$ cat config.mk
export PLATFORM = ihp-sg13g2
export DESIGN_NAME = bcd_display_scan
export DESIGN_NICKNAME = d
export VERILOG_FILES = /design/src/rtl/bcd_display_scan.sv
export SDC_FILE = /design/constraint.sdc
export NUM_CORES = 1
export LEC_CHECK = 0
export BUFFER_PORTS_ARGS = -buffer_cell sg13g2_buf_2
export CAP_MARGIN = 25
export CORE_MARGIN = 25
export CORE_UTILIZATION = 40
export CTS_CLUSTER_DIAMETER = 80
export DETAILED_ROUTE_END_ITERATION = 10
export GPL_ROUTABILITY_DRIVEN = 1
export GPL_TIMING_DRIVEN = 0
export PLACE_DENSITY_LB_ADDON = 0.2
export RECOVER_POWER = 50
export SLEW_MARGIN = 10
export SYNTH_ARGS = -nofsm -noshare
export SYNTH_HDL_FRONTEND = slang
export SYNTH_SLANG_ARGS = --single-unit
$ cat constraint.sdc
create_clock -name clock -period 2.2 [get_ports clock]
set_input_delay 0.22 -clock clock [delete_from_list [all_inputs] [get_ports clock]]
set_output_delay 0.22 -clock clock [all_outputs]
set_load 0.01 [all_outputs]
$ cat src/rtl/bcd_display_scan.sv
// Four-digit multiplexed 7-segment scanner with frame-synchronous BCD snapshot.
// Optional build macro: LEADING_ZERO_BLANK_EN (suppresses leading zeros on digits 3..1).
module bcd_display_scan #(
    parameter int SCAN_DIV   = 50000,
    parameter bit ACTIVE_LOW = 1'b1
) (
    input  logic       clock,
    input  logic       reset,
    input  logic [3:0] in0,
    input  logic [3:0] in1,
    input  logic [3:0] in2,
    input  logic [3:0] in3,
    input  logic       blank,
    output logic [6:0] seg,
    output logic [3:0] an,
    output logic       frame
);

    localparam int            CW      = (SCAN_DIV > 2) ? $clog2(SCAN_DIV) : 1;
    localparam logic [CW-1:0] LAST    = CW'(SCAN_DIV - 1);
    localparam logic [6:0]    SEG_OFF = ACTIVE_LOW ? 7'h7F : 7'h00;
    localparam logic [3:0]    AN_OFF  = ACTIVE_LOW ? 4'hF : 4'h0;

    logic [CW-1:0] presc_q, presc_d;
    logic [1:0]    idx_q, idx_d;
    logic [15:0]   snap_q, snap_d;
    logic          frame_q, frame_d;
    logic [6:0]    seg_q, seg_d;
    logic [3:0]    an_q, an_d;

    logic          tick;
    logic          wrap;
    logic [3:0]    digit;
    logic [6:0]    seg_act;
    logic [3:0]    an_act;

    always_comb begin
        tick    = (presc_q == LAST);
        wrap    = tick && (idx_q == 2'd3);
        presc_d = tick ? '0 : presc_q + CW'(1);
        idx_d   = tick ? idx_q + 2'd1 : idx_q;
        // Inputs are only sampled at the frame boundary so a frame never mixes old and new digits.
        snap_d  = wrap ? {in3, in2, in1, in0} : snap_q;
        frame_d = wrap;

        case (idx_q)
            2'd0:    digit = snap_q[3:0];
            2'd1:    digit = snap_q[7:4];
            2'd2:    digit = snap_q[11:8];
            default: digit = snap_q[15:12];
        endcase

        case (digit)
            4'd0:    seg_act = 7'h3F;
            4'd1:    seg_act = 7'h06;
            4'd2:    seg_act = 7'h5B;
            4'd3:    seg_act = 7'h4F;
            4'd4:    seg_act = 7'h66;
            4'd5:    seg_act = 7'h6D;
            4'd6:    seg_act = 7'h7D;
            4'd7:    seg_act = 7'h07;
            4'd8:    seg_act = 7'h7F;
            4'd9:    seg_act = 7'h6F;
            default: seg_act = 7'h40;
        endcase

        an_act = 4'b0001 << idx_q;
`ifdef LEADING_ZERO_BLANK_EN
        // A digit is a leading zero when it and every more-significant digit are zero.
        case (idx_q)
            2'd3:    if (snap_q[15:12] == 4'd0) an_act = 4'b0000;
            2'd2:    if (snap_q[15:8] == 8'd0) an_act = 4'b0000;
            2'd1:    if (snap_q[15:4] == 12'd0) an_act = 4'b0000;
            default: an_act = an_act;
        endcase
`endif
        if (blank) an_act = 4'b0000;

        seg_d = ACTIVE_LOW ? ~seg_act : seg_act;
        an_d  = ACTIVE_LOW ? ~an_act : an_act;
    end

    always_ff @(posedge clock or posedge reset) begin
        if (reset) begin
            presc_q <= '0;
            idx_q   <= 2'd0;
            snap_q  <= 16'd0;
            frame_q <= 1'b0;
            seg_q   <= SEG_OFF;
            an_q    <= AN_OFF;
        end else begin
            presc_q <= presc_d;
            idx_q   <= idx_d;
            snap_q  <= snap_d;
            frame_q <= frame_d;
            seg_q   <= seg_d;
            an_q    <= an_d;
        end
    end

    assign seg   = seg_q;
    assign an    = an_q;
    assign frame = frame_q;

endmodule

# Yosys cells after proc, flatten, opt, wreduce, memory -nomap -nowiden
# Memory sizes are Yosys's and may differ from the RTL's.
# Cells that the tools add are included.
[word_totals] latch_bits=0 ram_bits=0 mem_count=1 register_bits=46 wordCells=21 inputBits=19 rom_bits=112
[memory_table] memory="(name not given)" words=16 width=7 read_ports=1 rd_ports_with_merged_regs=0 wr=0 line_no="53" rtl="case (digit)"
[classes] mul=0 n_div=0 add_sub_neg=2 reduce_logical=2 shift=1 n_bitwise=2 order_cmp=0 muxes=3 eq_ne=4
[op_table] op="adder 16 x 1 -> 16 bit (second input constant)" n=1
[op_table] op="== test 16 bit (second input constant)" n=1
[op_table] op="2-to-1 mux 16 bit" n=1
[op_table] op="case mux 4 bit (3 select lines)" n=1
[op_table] op="inverter 7 bit" n=1
[op_table] op="== test 2 bit (second input constant)" n=2
[op_table] op="2-to-1 mux 4 bit" n=1
[op_table] op="inverter 4 bit" n=1
[op_table] op="left shift 1 x 2 -> 4 bit (first input constant)" n=1
[op_table] op="adder 2 x 1 -> 2 bit (second input constant)" n=1
[op_table] op="== test 2 x 1 -> 1 bit (second input constant)" n=1
[op_table] op="zero test 2 bit" n=1
[op_table] op="logical AND 1 bit" n=1

# Depth between registers and ports, before layout
# Gate-level depths: netlist of run 1.
# An unclocked memory read counts as a cell.
[logic_depth] word_depth=4 mapped_depth=7

# Worst setup path before layout of run 1
# OpenSTA, ideal clock, no wires.
[synth_path] kind="register -> register" startpoint="reg presc_q[1]" endpoint="reg snap_q[0]" required_ns=2.082 setup_time_ns=0.118 path_stages_with_launch=8 n_path_buf=3 t_arrival_ns=1.025 setup_slack_ns=1.057 synth_period_minus_slack_ns=1.143 path_cell_list="dfrbpq_1 -> nand4_1 -> buf_4 -> nor4_2 -> nand4_1 -> buf_4 -> buf_16 -> mux2_1"
[synth_via] elab_chain_len=2
[synth_lines] item="start, declared" line_no="24" rtl="logic [CW-1:0] presc_q, presc_d;"
[synth_lines] item="start signal, assigned" line_no="92" rtl="presc_q <= presc_d;"
[synth_lines] item="== test 16 bit" line_no="38" rtl="tick = (presc_q == LAST);"
[synth_lines] item="logical AND 1 bit" line_no="39" rtl="wrap = tick && (idx_q == 2'd3);"
[synth_lines] item="end signal, assigned" line_no="94" rtl="snap_q <= snap_d;"
[synth_lines] item="end, declared" line_no="26" rtl="logic [15:0] snap_q, snap_d;"
# Every way passes these cells.
# A chain may end at the register's enable or synchronous reset.

# Worst setup path after layout of run 1
[layout_path] startpoint="reg presc_q[0]" endpoint="reg snap_q[7]"
# Same word-level chain as after synthesis.

==> impl_metrics.tcl, run 1 <==
set metrics [dict create \
    status "finished clean" \
    post-route-period-util_pct 71.9 \
    multiInputGateArea_um2 1290 \
    wl_metal4_um 60 \
    startpoint "presc_q[0]$_DFF_PP0_" \
    synth_comb_area_leader "multiplexers" \
    hp-start "blank" \
    synthMuxAreaShare_pct 13.1 \
    grtUsagemetal3_pct 6.37 \
    grt_pass1_wl_um 9560 \
    regArea_um2 2250 \
    ios 31 \
    final_layout_size_suffix_gt1_share_pct 16.7 \
    core_um2 9070 \
    yosysTopAreaCellShare_pct 60.0 \
    ant_nets 0 \
    critPathMaxFanout 8 \
    reg2reg_to "snap_q[7]$_DFFE_PP0P_" \
    hold_viol 0 \
    setup-tns-final_ns 0 \
    r2r.worst_path.cells 8 \
    clk_pin_slew_worst_paths_ns 0.04 \
    overflow 0 \
    r2r-start "presc_q[0]$_DFF_PP0_" \
    clock_latency_ns 0.23 \
    dp_cells 210 \
    critPathSlowestCell "dfrbpq_1" \
    grt_usage_pct 4.03 \
    synthTopCellsByArea "dfrbpq_1 60%, mux2_1 5.8%, xnor2_1 4.6%" \
    rsz0062_at_grt "no" \
    grt.metal4_usage_pct 0 \
    synthesis.area_um2 3750 \
    dieArea_um2 21600 \
    numCtsBuffers 9 \
    fp-row-count 25 \
    cts_tree "done" \
    viasPerCell 5.93 \
    slowest_delay_ns 0.23 \
    instances_no_fill 221 \
    drc 0 \
    cp-end-kind "flop" \
    cts_buffer_depth 2 \
    routed-wl-metal3_um 2660 \
    avgSynthCellArea_um2 22.1 \
    antenna_found_initial 0 \
    synthFlopType "dfrbpq_1" \
    use_metal2_pct 10.2 \
    fin_crit_ns 1.58 \
    yosys.area_share.simple_pct 13.0 \
    nets 240 \
    grt_max_degree 9 \
    num_vias 1310 \
    worstMarginPinSlew_ns 0.368 \
    dieHeight_um 147 \
    dp_hpwl_um 4730 \
    holdPathStages 2 \
    ys_seq_area_share_pct 60.0 \
    routedWlPerCell_um 26.8 \
    n_fill_cell 524 \
    portBuffers 30 \
    criticalPathCategory "flop to flop" \
    gp_congestion 0.501 \
    p_per_area_nw_per_um2 363 \
    crit_path_start_kind "flop" \
    hold_path_end "an[3]$_DFF_PP1_" \
    vdd_drop_max_mv 2.19 \
    required_ns 2.31 \
    synthToLayoutAreaGrowth_pct 12.2 \
    setup_viol 0 \
    ys_warn_count 1 \
    drt_iter0_markers 80 \
    cts_setup_buffers 0 \
    synth-seq-cells 46 \
    synth_nets 189 \
    synthCells 170 \
    yosysTopAreaCell "dfrbpq_1" \
    initial_core_util_pct 41.4 \
    h-tree-depth 3 \
    power_leakage_uw 0.326 \
    cts_resized 0 \
    routed_wl_um 5930 \
    cts_sinks 46 \
    arrival_ns 1.69 \
    fmax_mhz 632 \
    rrSetupSlack_ns 0.62 \
    synth-compound-area-share_pct 2.51 \
    nWellTaps 0 \
    drv_fanout 0 \
    dr.pass1.iters 4 \
    die_w_um 147 \
    hold_path_class "primary input to flop" \
    holdBufCountCts 0 \
    finClkSkew_ns 0.00534 \
    grt-busiest-layer "Metal2" \
    wl_metal2_um 3210 \
    cts_root_buffer "buf_4" \
    path_cells "nand4_1 > buf_1 > nor4_2 > nand4_1 > buf_4 > buf_16 > buf_1 > mux2_1" \
    synthXorXnorAreaFrac_pct 5.80 \
    maxSlewHeadroom_pct 85.3 \
    n_antenna_cell 0 \
    drv_slew 0 \
    maxCapViolCount 0 \
    grt_pass1_vias 1475 \
    netlist-cell-type-count 29 \
]
-- cell type report --
cell class | count | share of cell area (%)
flip-flops and latches | 46 | 53.5
multi-input cells | 98 | 30.6
repair buffers | 40 | 7.67
clock buffers | 9 | 3.10
inverters | 21 | 2.71
plain buffers | 5 | 2.15
clock inverters | 2 | 0.259
-- metrics by stage --
| stage | area (um^2) | setup slack, ns | power [uW] | util, % | hold slack, ns |
|---|---|---|---|---|---|
| final | 4210 | 0.619 | 1530 | 46.4 | 0.128 |
| after CTS | 4240 | 0.640 | 1540 | 46.7 | 0.120 |
| after detailed placement | 4100 | 0.662 | 1220 | 45.2 | 0.279 |
| after floorplan | 3750 | 0.969 | 1190 | - | 0.261 |
| after global placement | 4030 | 0.661 | 1210 | 44.4 | 0.273 |
| after global routing | 4210 | 0.474 | 1580 | 46.4 | 0.122 |
-- power by group --
group,internal [uW],switching (uW)
Sequential,1130,6.45
Combinational,30.0,31.1
Clock,153,174
Total,1320,212
-- per-layer routing --
metal	vias up	part of all wire [%]
Metal5	-	0
Metal4	0	1.0
Metal3	18	45
Metal2	571	54
Metal1	721	-
-- synth_stat cells, types with 2 or more instances --
master	number
dfrbpq_1	46
or2_1	3
nand4_1	5
o21ai_1	2
nor2_1	8
and2_1	2
mux2_2	6
inv_1	21
mux2_1	12
a22oi_1	2
buf_4	3
nand2_1	8
xor2_1	3
nor2b_1	3
nor4_1	4
nand2b_1	3
mux4_1	4
nor3_1	6
nand3_1	6
xnor2_1	12
a21oi_1	3
-- placed cells by master, fill, tap and decap left out --
master         count
dfrbpq_1          46
inv_1             23
buf_1             23
buf_2             19
mux2_1            12
xnor2_1           12
buf_4             10
nand2_1            8
nor2_1             8
nor3_1             6
nand3_1            6
mux2_2             6
nand4_1            5
mux4_1             4
nor4_1             4
or2_1              3
nor2b_1            3
xor2_1             3
nand2b_1           3
a21oi_1            3
a22oi_1            2
and2_1             2
o21ai_1            2
dlygate4sd2_1      1
and4_1             1
or4_1              1
nor4_2             1
buf_16             1
a221oi_1           1
a21o_1             1
and3_1             1
-- cells by family (layout without fill, tap and decap cells) --
kind of cell           count (synthesis)  after routing
flip-flops                            46             46
AND/OR/NAND/NOR                       52             52
multiplexers                          22             22
buffers and inverters                 26             77
AO/OA/AOI/OAI                          9              9
XOR/XNOR                              15             15
-- worst max-delay path, delay by kind of cell, from the launching register on --
family	cells	cell delay (ns)
buffers and inverters	4	0.59
DFF	1	0.23
muxes	1	0.18
and+or+nand+nor	3	0.46
-- worst max-delay path by stage --
stage | slack, ns | to | cells past startpoint
after floorplan | 0.97 | an[0]$_DFF_PP1_ | 1
after global placement | 0.66 | seg[1]$_DFF_PP1_ | 2
after detailed placement | 0.66 | snap_q[7]$_DFFE_PP0P_ | 8
after CTS | 0.64 | snap_q[7]$_DFFE_PP0P_ | 8
after global routing | 0.47 | snap_q[7]$_DFFE_PP0P_ | 8
final | 0.62 | snap_q[7]$_DFFE_PP0P_ | 8
-- flip-flops by register name (all words and copies together) (netlist names) --
name     count
idx_q        2
seg          7
snap_q      16
frame        1
an           4
presc_q     16
Note: power is estimated with default switching activity, not from simulation.
==> run 2, diff against run 1 <==
Clock period 2.2 ns to 1.5 ns, I/O delays scaled along.
==> impl_metrics.tcl, run 2 (synthesis gave the netlist of run 1 again) <==
set metrics [dict create \
    grt_pass1_wl_um 9600 \
    final_common_cell "dfrbpq_1" \
    die_w_um 147 \
    timing.hold.ws_ns 0.0562 \
    drc 0 \
    synthToLayoutAreaGrowth_pct 13.0 \
    num_vias 1323 \
    ant_nets 0 \
    criticalPathCategory "flop to flop" \
    gp_congestion 0.501 \
    rsz0062_at_grt "no" \
    fin_crit_ns 1.38 \
    finClkSkew_ns 0.00511 \
    core_um2 9070 \
    critPathMaxFanout 8 \
    h-tree-depth 3 \
    final.setup.worst_slack_ns 0.118 \
    viasPerCell 5.91 \
    power_leakage_uw 0.324 \
    cts_tree "done" \
    nWellTaps 0 \
    initial_core_util_pct 41.4 \
    arrival_ns 1.49 \
    slowest_delay_ns 0.24 \
    grt_max_degree 9 \
    power_uw 2240 \
    cts_sinks 46 \
    antenna_found_initial 0 \
    vdd_drop_max_mv 3.21 \
    p_per_area_nw_per_um2 528 \
    post-route-period-util_pct 92.1 \
    hold_viol 0 \
    numCtsBuffers 9 \
    drv_slew 0 \
    fmax_mhz 724 \
    setup-tns-final_ns 0 \
    dieHeight_um 147 \
    routed_wl_um 6050 \
    maxCapViolCount 0 \
    path_cells "or4_1 > nor4_2 > nand4_1 > buf_4 > buf_16 > buf_2 > mux2_1" \
    final_cell_mix "46 x dfrbpq_1, 25 x buf_1, 23 x inv_1, 19 x buf_2" \
    required_ns 1.61 \
    hold_path_class "primary input to flop" \
    fp-row-count 25 \
    final_layout_size_suffix_gt1_share_pct 17.4 \
    crit_path_start_kind "flop" \
    clock_latency_ns 0.23 \
    clk_pin_slew_worst_paths_ns 0.04 \
    nets 243 \
    overflow 0 \
    grt_usage_pct 4.05 \
    postLayoutCoreUtil_pct 46.7 \
    routedWlPerCell_um 27.0 \
    ios 31 \
    critPathSlowestCell "dfrbpq_1" \
    drv_fanout 0 \
    setup_viol 0 \
    dp_hpwl_um 4730 \
    cp-end-kind "flop" \
    dr.pass1.iters 4 \
    portBuffers 30 \
    grt_pass1_vias 1472 \
    worstMarginPinSlew_ns 0.342 \
    n_antenna_cell 0 \
    drt_iter0_markers 85 \
    dieArea_um2 21600 \
    place_ws_ns -0.0377 \
    cts_root_buffer "buf_4" \
    status "finished clean" \
    cts_buffer_depth 2 \
    maxSlewHeadroom_pct 86.4 \
]
## run 2: cell types whose count changed in the layout (fill, tap and decap cells not counted)
cell,delta
buf_1,+2
buf_4,+2
dlygate4sd2_1,-1
## run 2: area by class of cell
cell class | count | area [um^2]
fill | 525 | 4830
sequential | 46 | 2250
multi-input combinational | 98 | 1290
timing repair buffer | 43 | 347
clock buffer | 9 | 131
inverter | 21 | 114
buffer | 5 | 96.2
clock inverter | 2 | 10.9
## run 2: critical path, delay by kind of cell (launching register included)
family | cells | cell delay [ns]
muxes | 1 | 0.16
buffers and inverters | 3 | 0.34
and+or+nand+nor | 3 | 0.52
DFF | 1 | 0.24
## run 2: what timing repair did
action,in CTS,in global routing
setup buffers,0,3
pin swaps,0,2
hold buffers,0,0
setup endpoints to repair,8,8
gates resized for setup,1,1
## run 2: stage by stage
| step | instances | cell area (um^2) |
|---|---|---|
| global route | 224 | 4240 |
| detailed placement | 210 | 4100 |
| finish | 224 | 4240 |
| floorplan | 170 | 3750 |
| CTS | 221 | 4240 |
| global placement | 200 | 4030 |
## run 2: routing by layer
| metal | routed length, um | global-route usage (%) | up-vias |
|---|---|---|---|
| Metal1 | - | - | 725 |
| Metal2 | 3310 | 10.2 | 585 |
| Metal3 | 2700 | 6.40 | 13 |
| Metal4 | 38 | 0 | 0 |
| Metal5 | 0 | 0 | - |
## run 2: final timing paths
check,to,slack [ns],cells after the start,startpoint
worst max-delay path,snap_q[7]$_DFFE_PP0P_,0.12,7,presc_q[11]$_DFF_PP0_
worst min-delay path,an[3]$_DFF_PP1_,0.06,2,blank
worst max register to register,snap_q[7]$_DFFE_PP0P_,0.12,7,presc_q[11]$_DFF_PP0_
worst min register to register,presc_q[3]$_DFF_PP0_,0.29,1,presc_q[3]$_DFF_PP0_
max in group asynchronous,snap_q[13]$_DFFE_PP0P_,0.50,5,reset
min in group asynchronous,snap_q[8]$_DFFE_PP0P_,0.18,2,reset
## run 2: report_power, final
part | switching [uW] | internal (uW) | total (uW)
sequential | 9.52 | 1660 | 1670
combinational | 45.9 | 44.1 | 90.0
clock | 256 | 224 | 480
total | 311 | 1930 | 2240
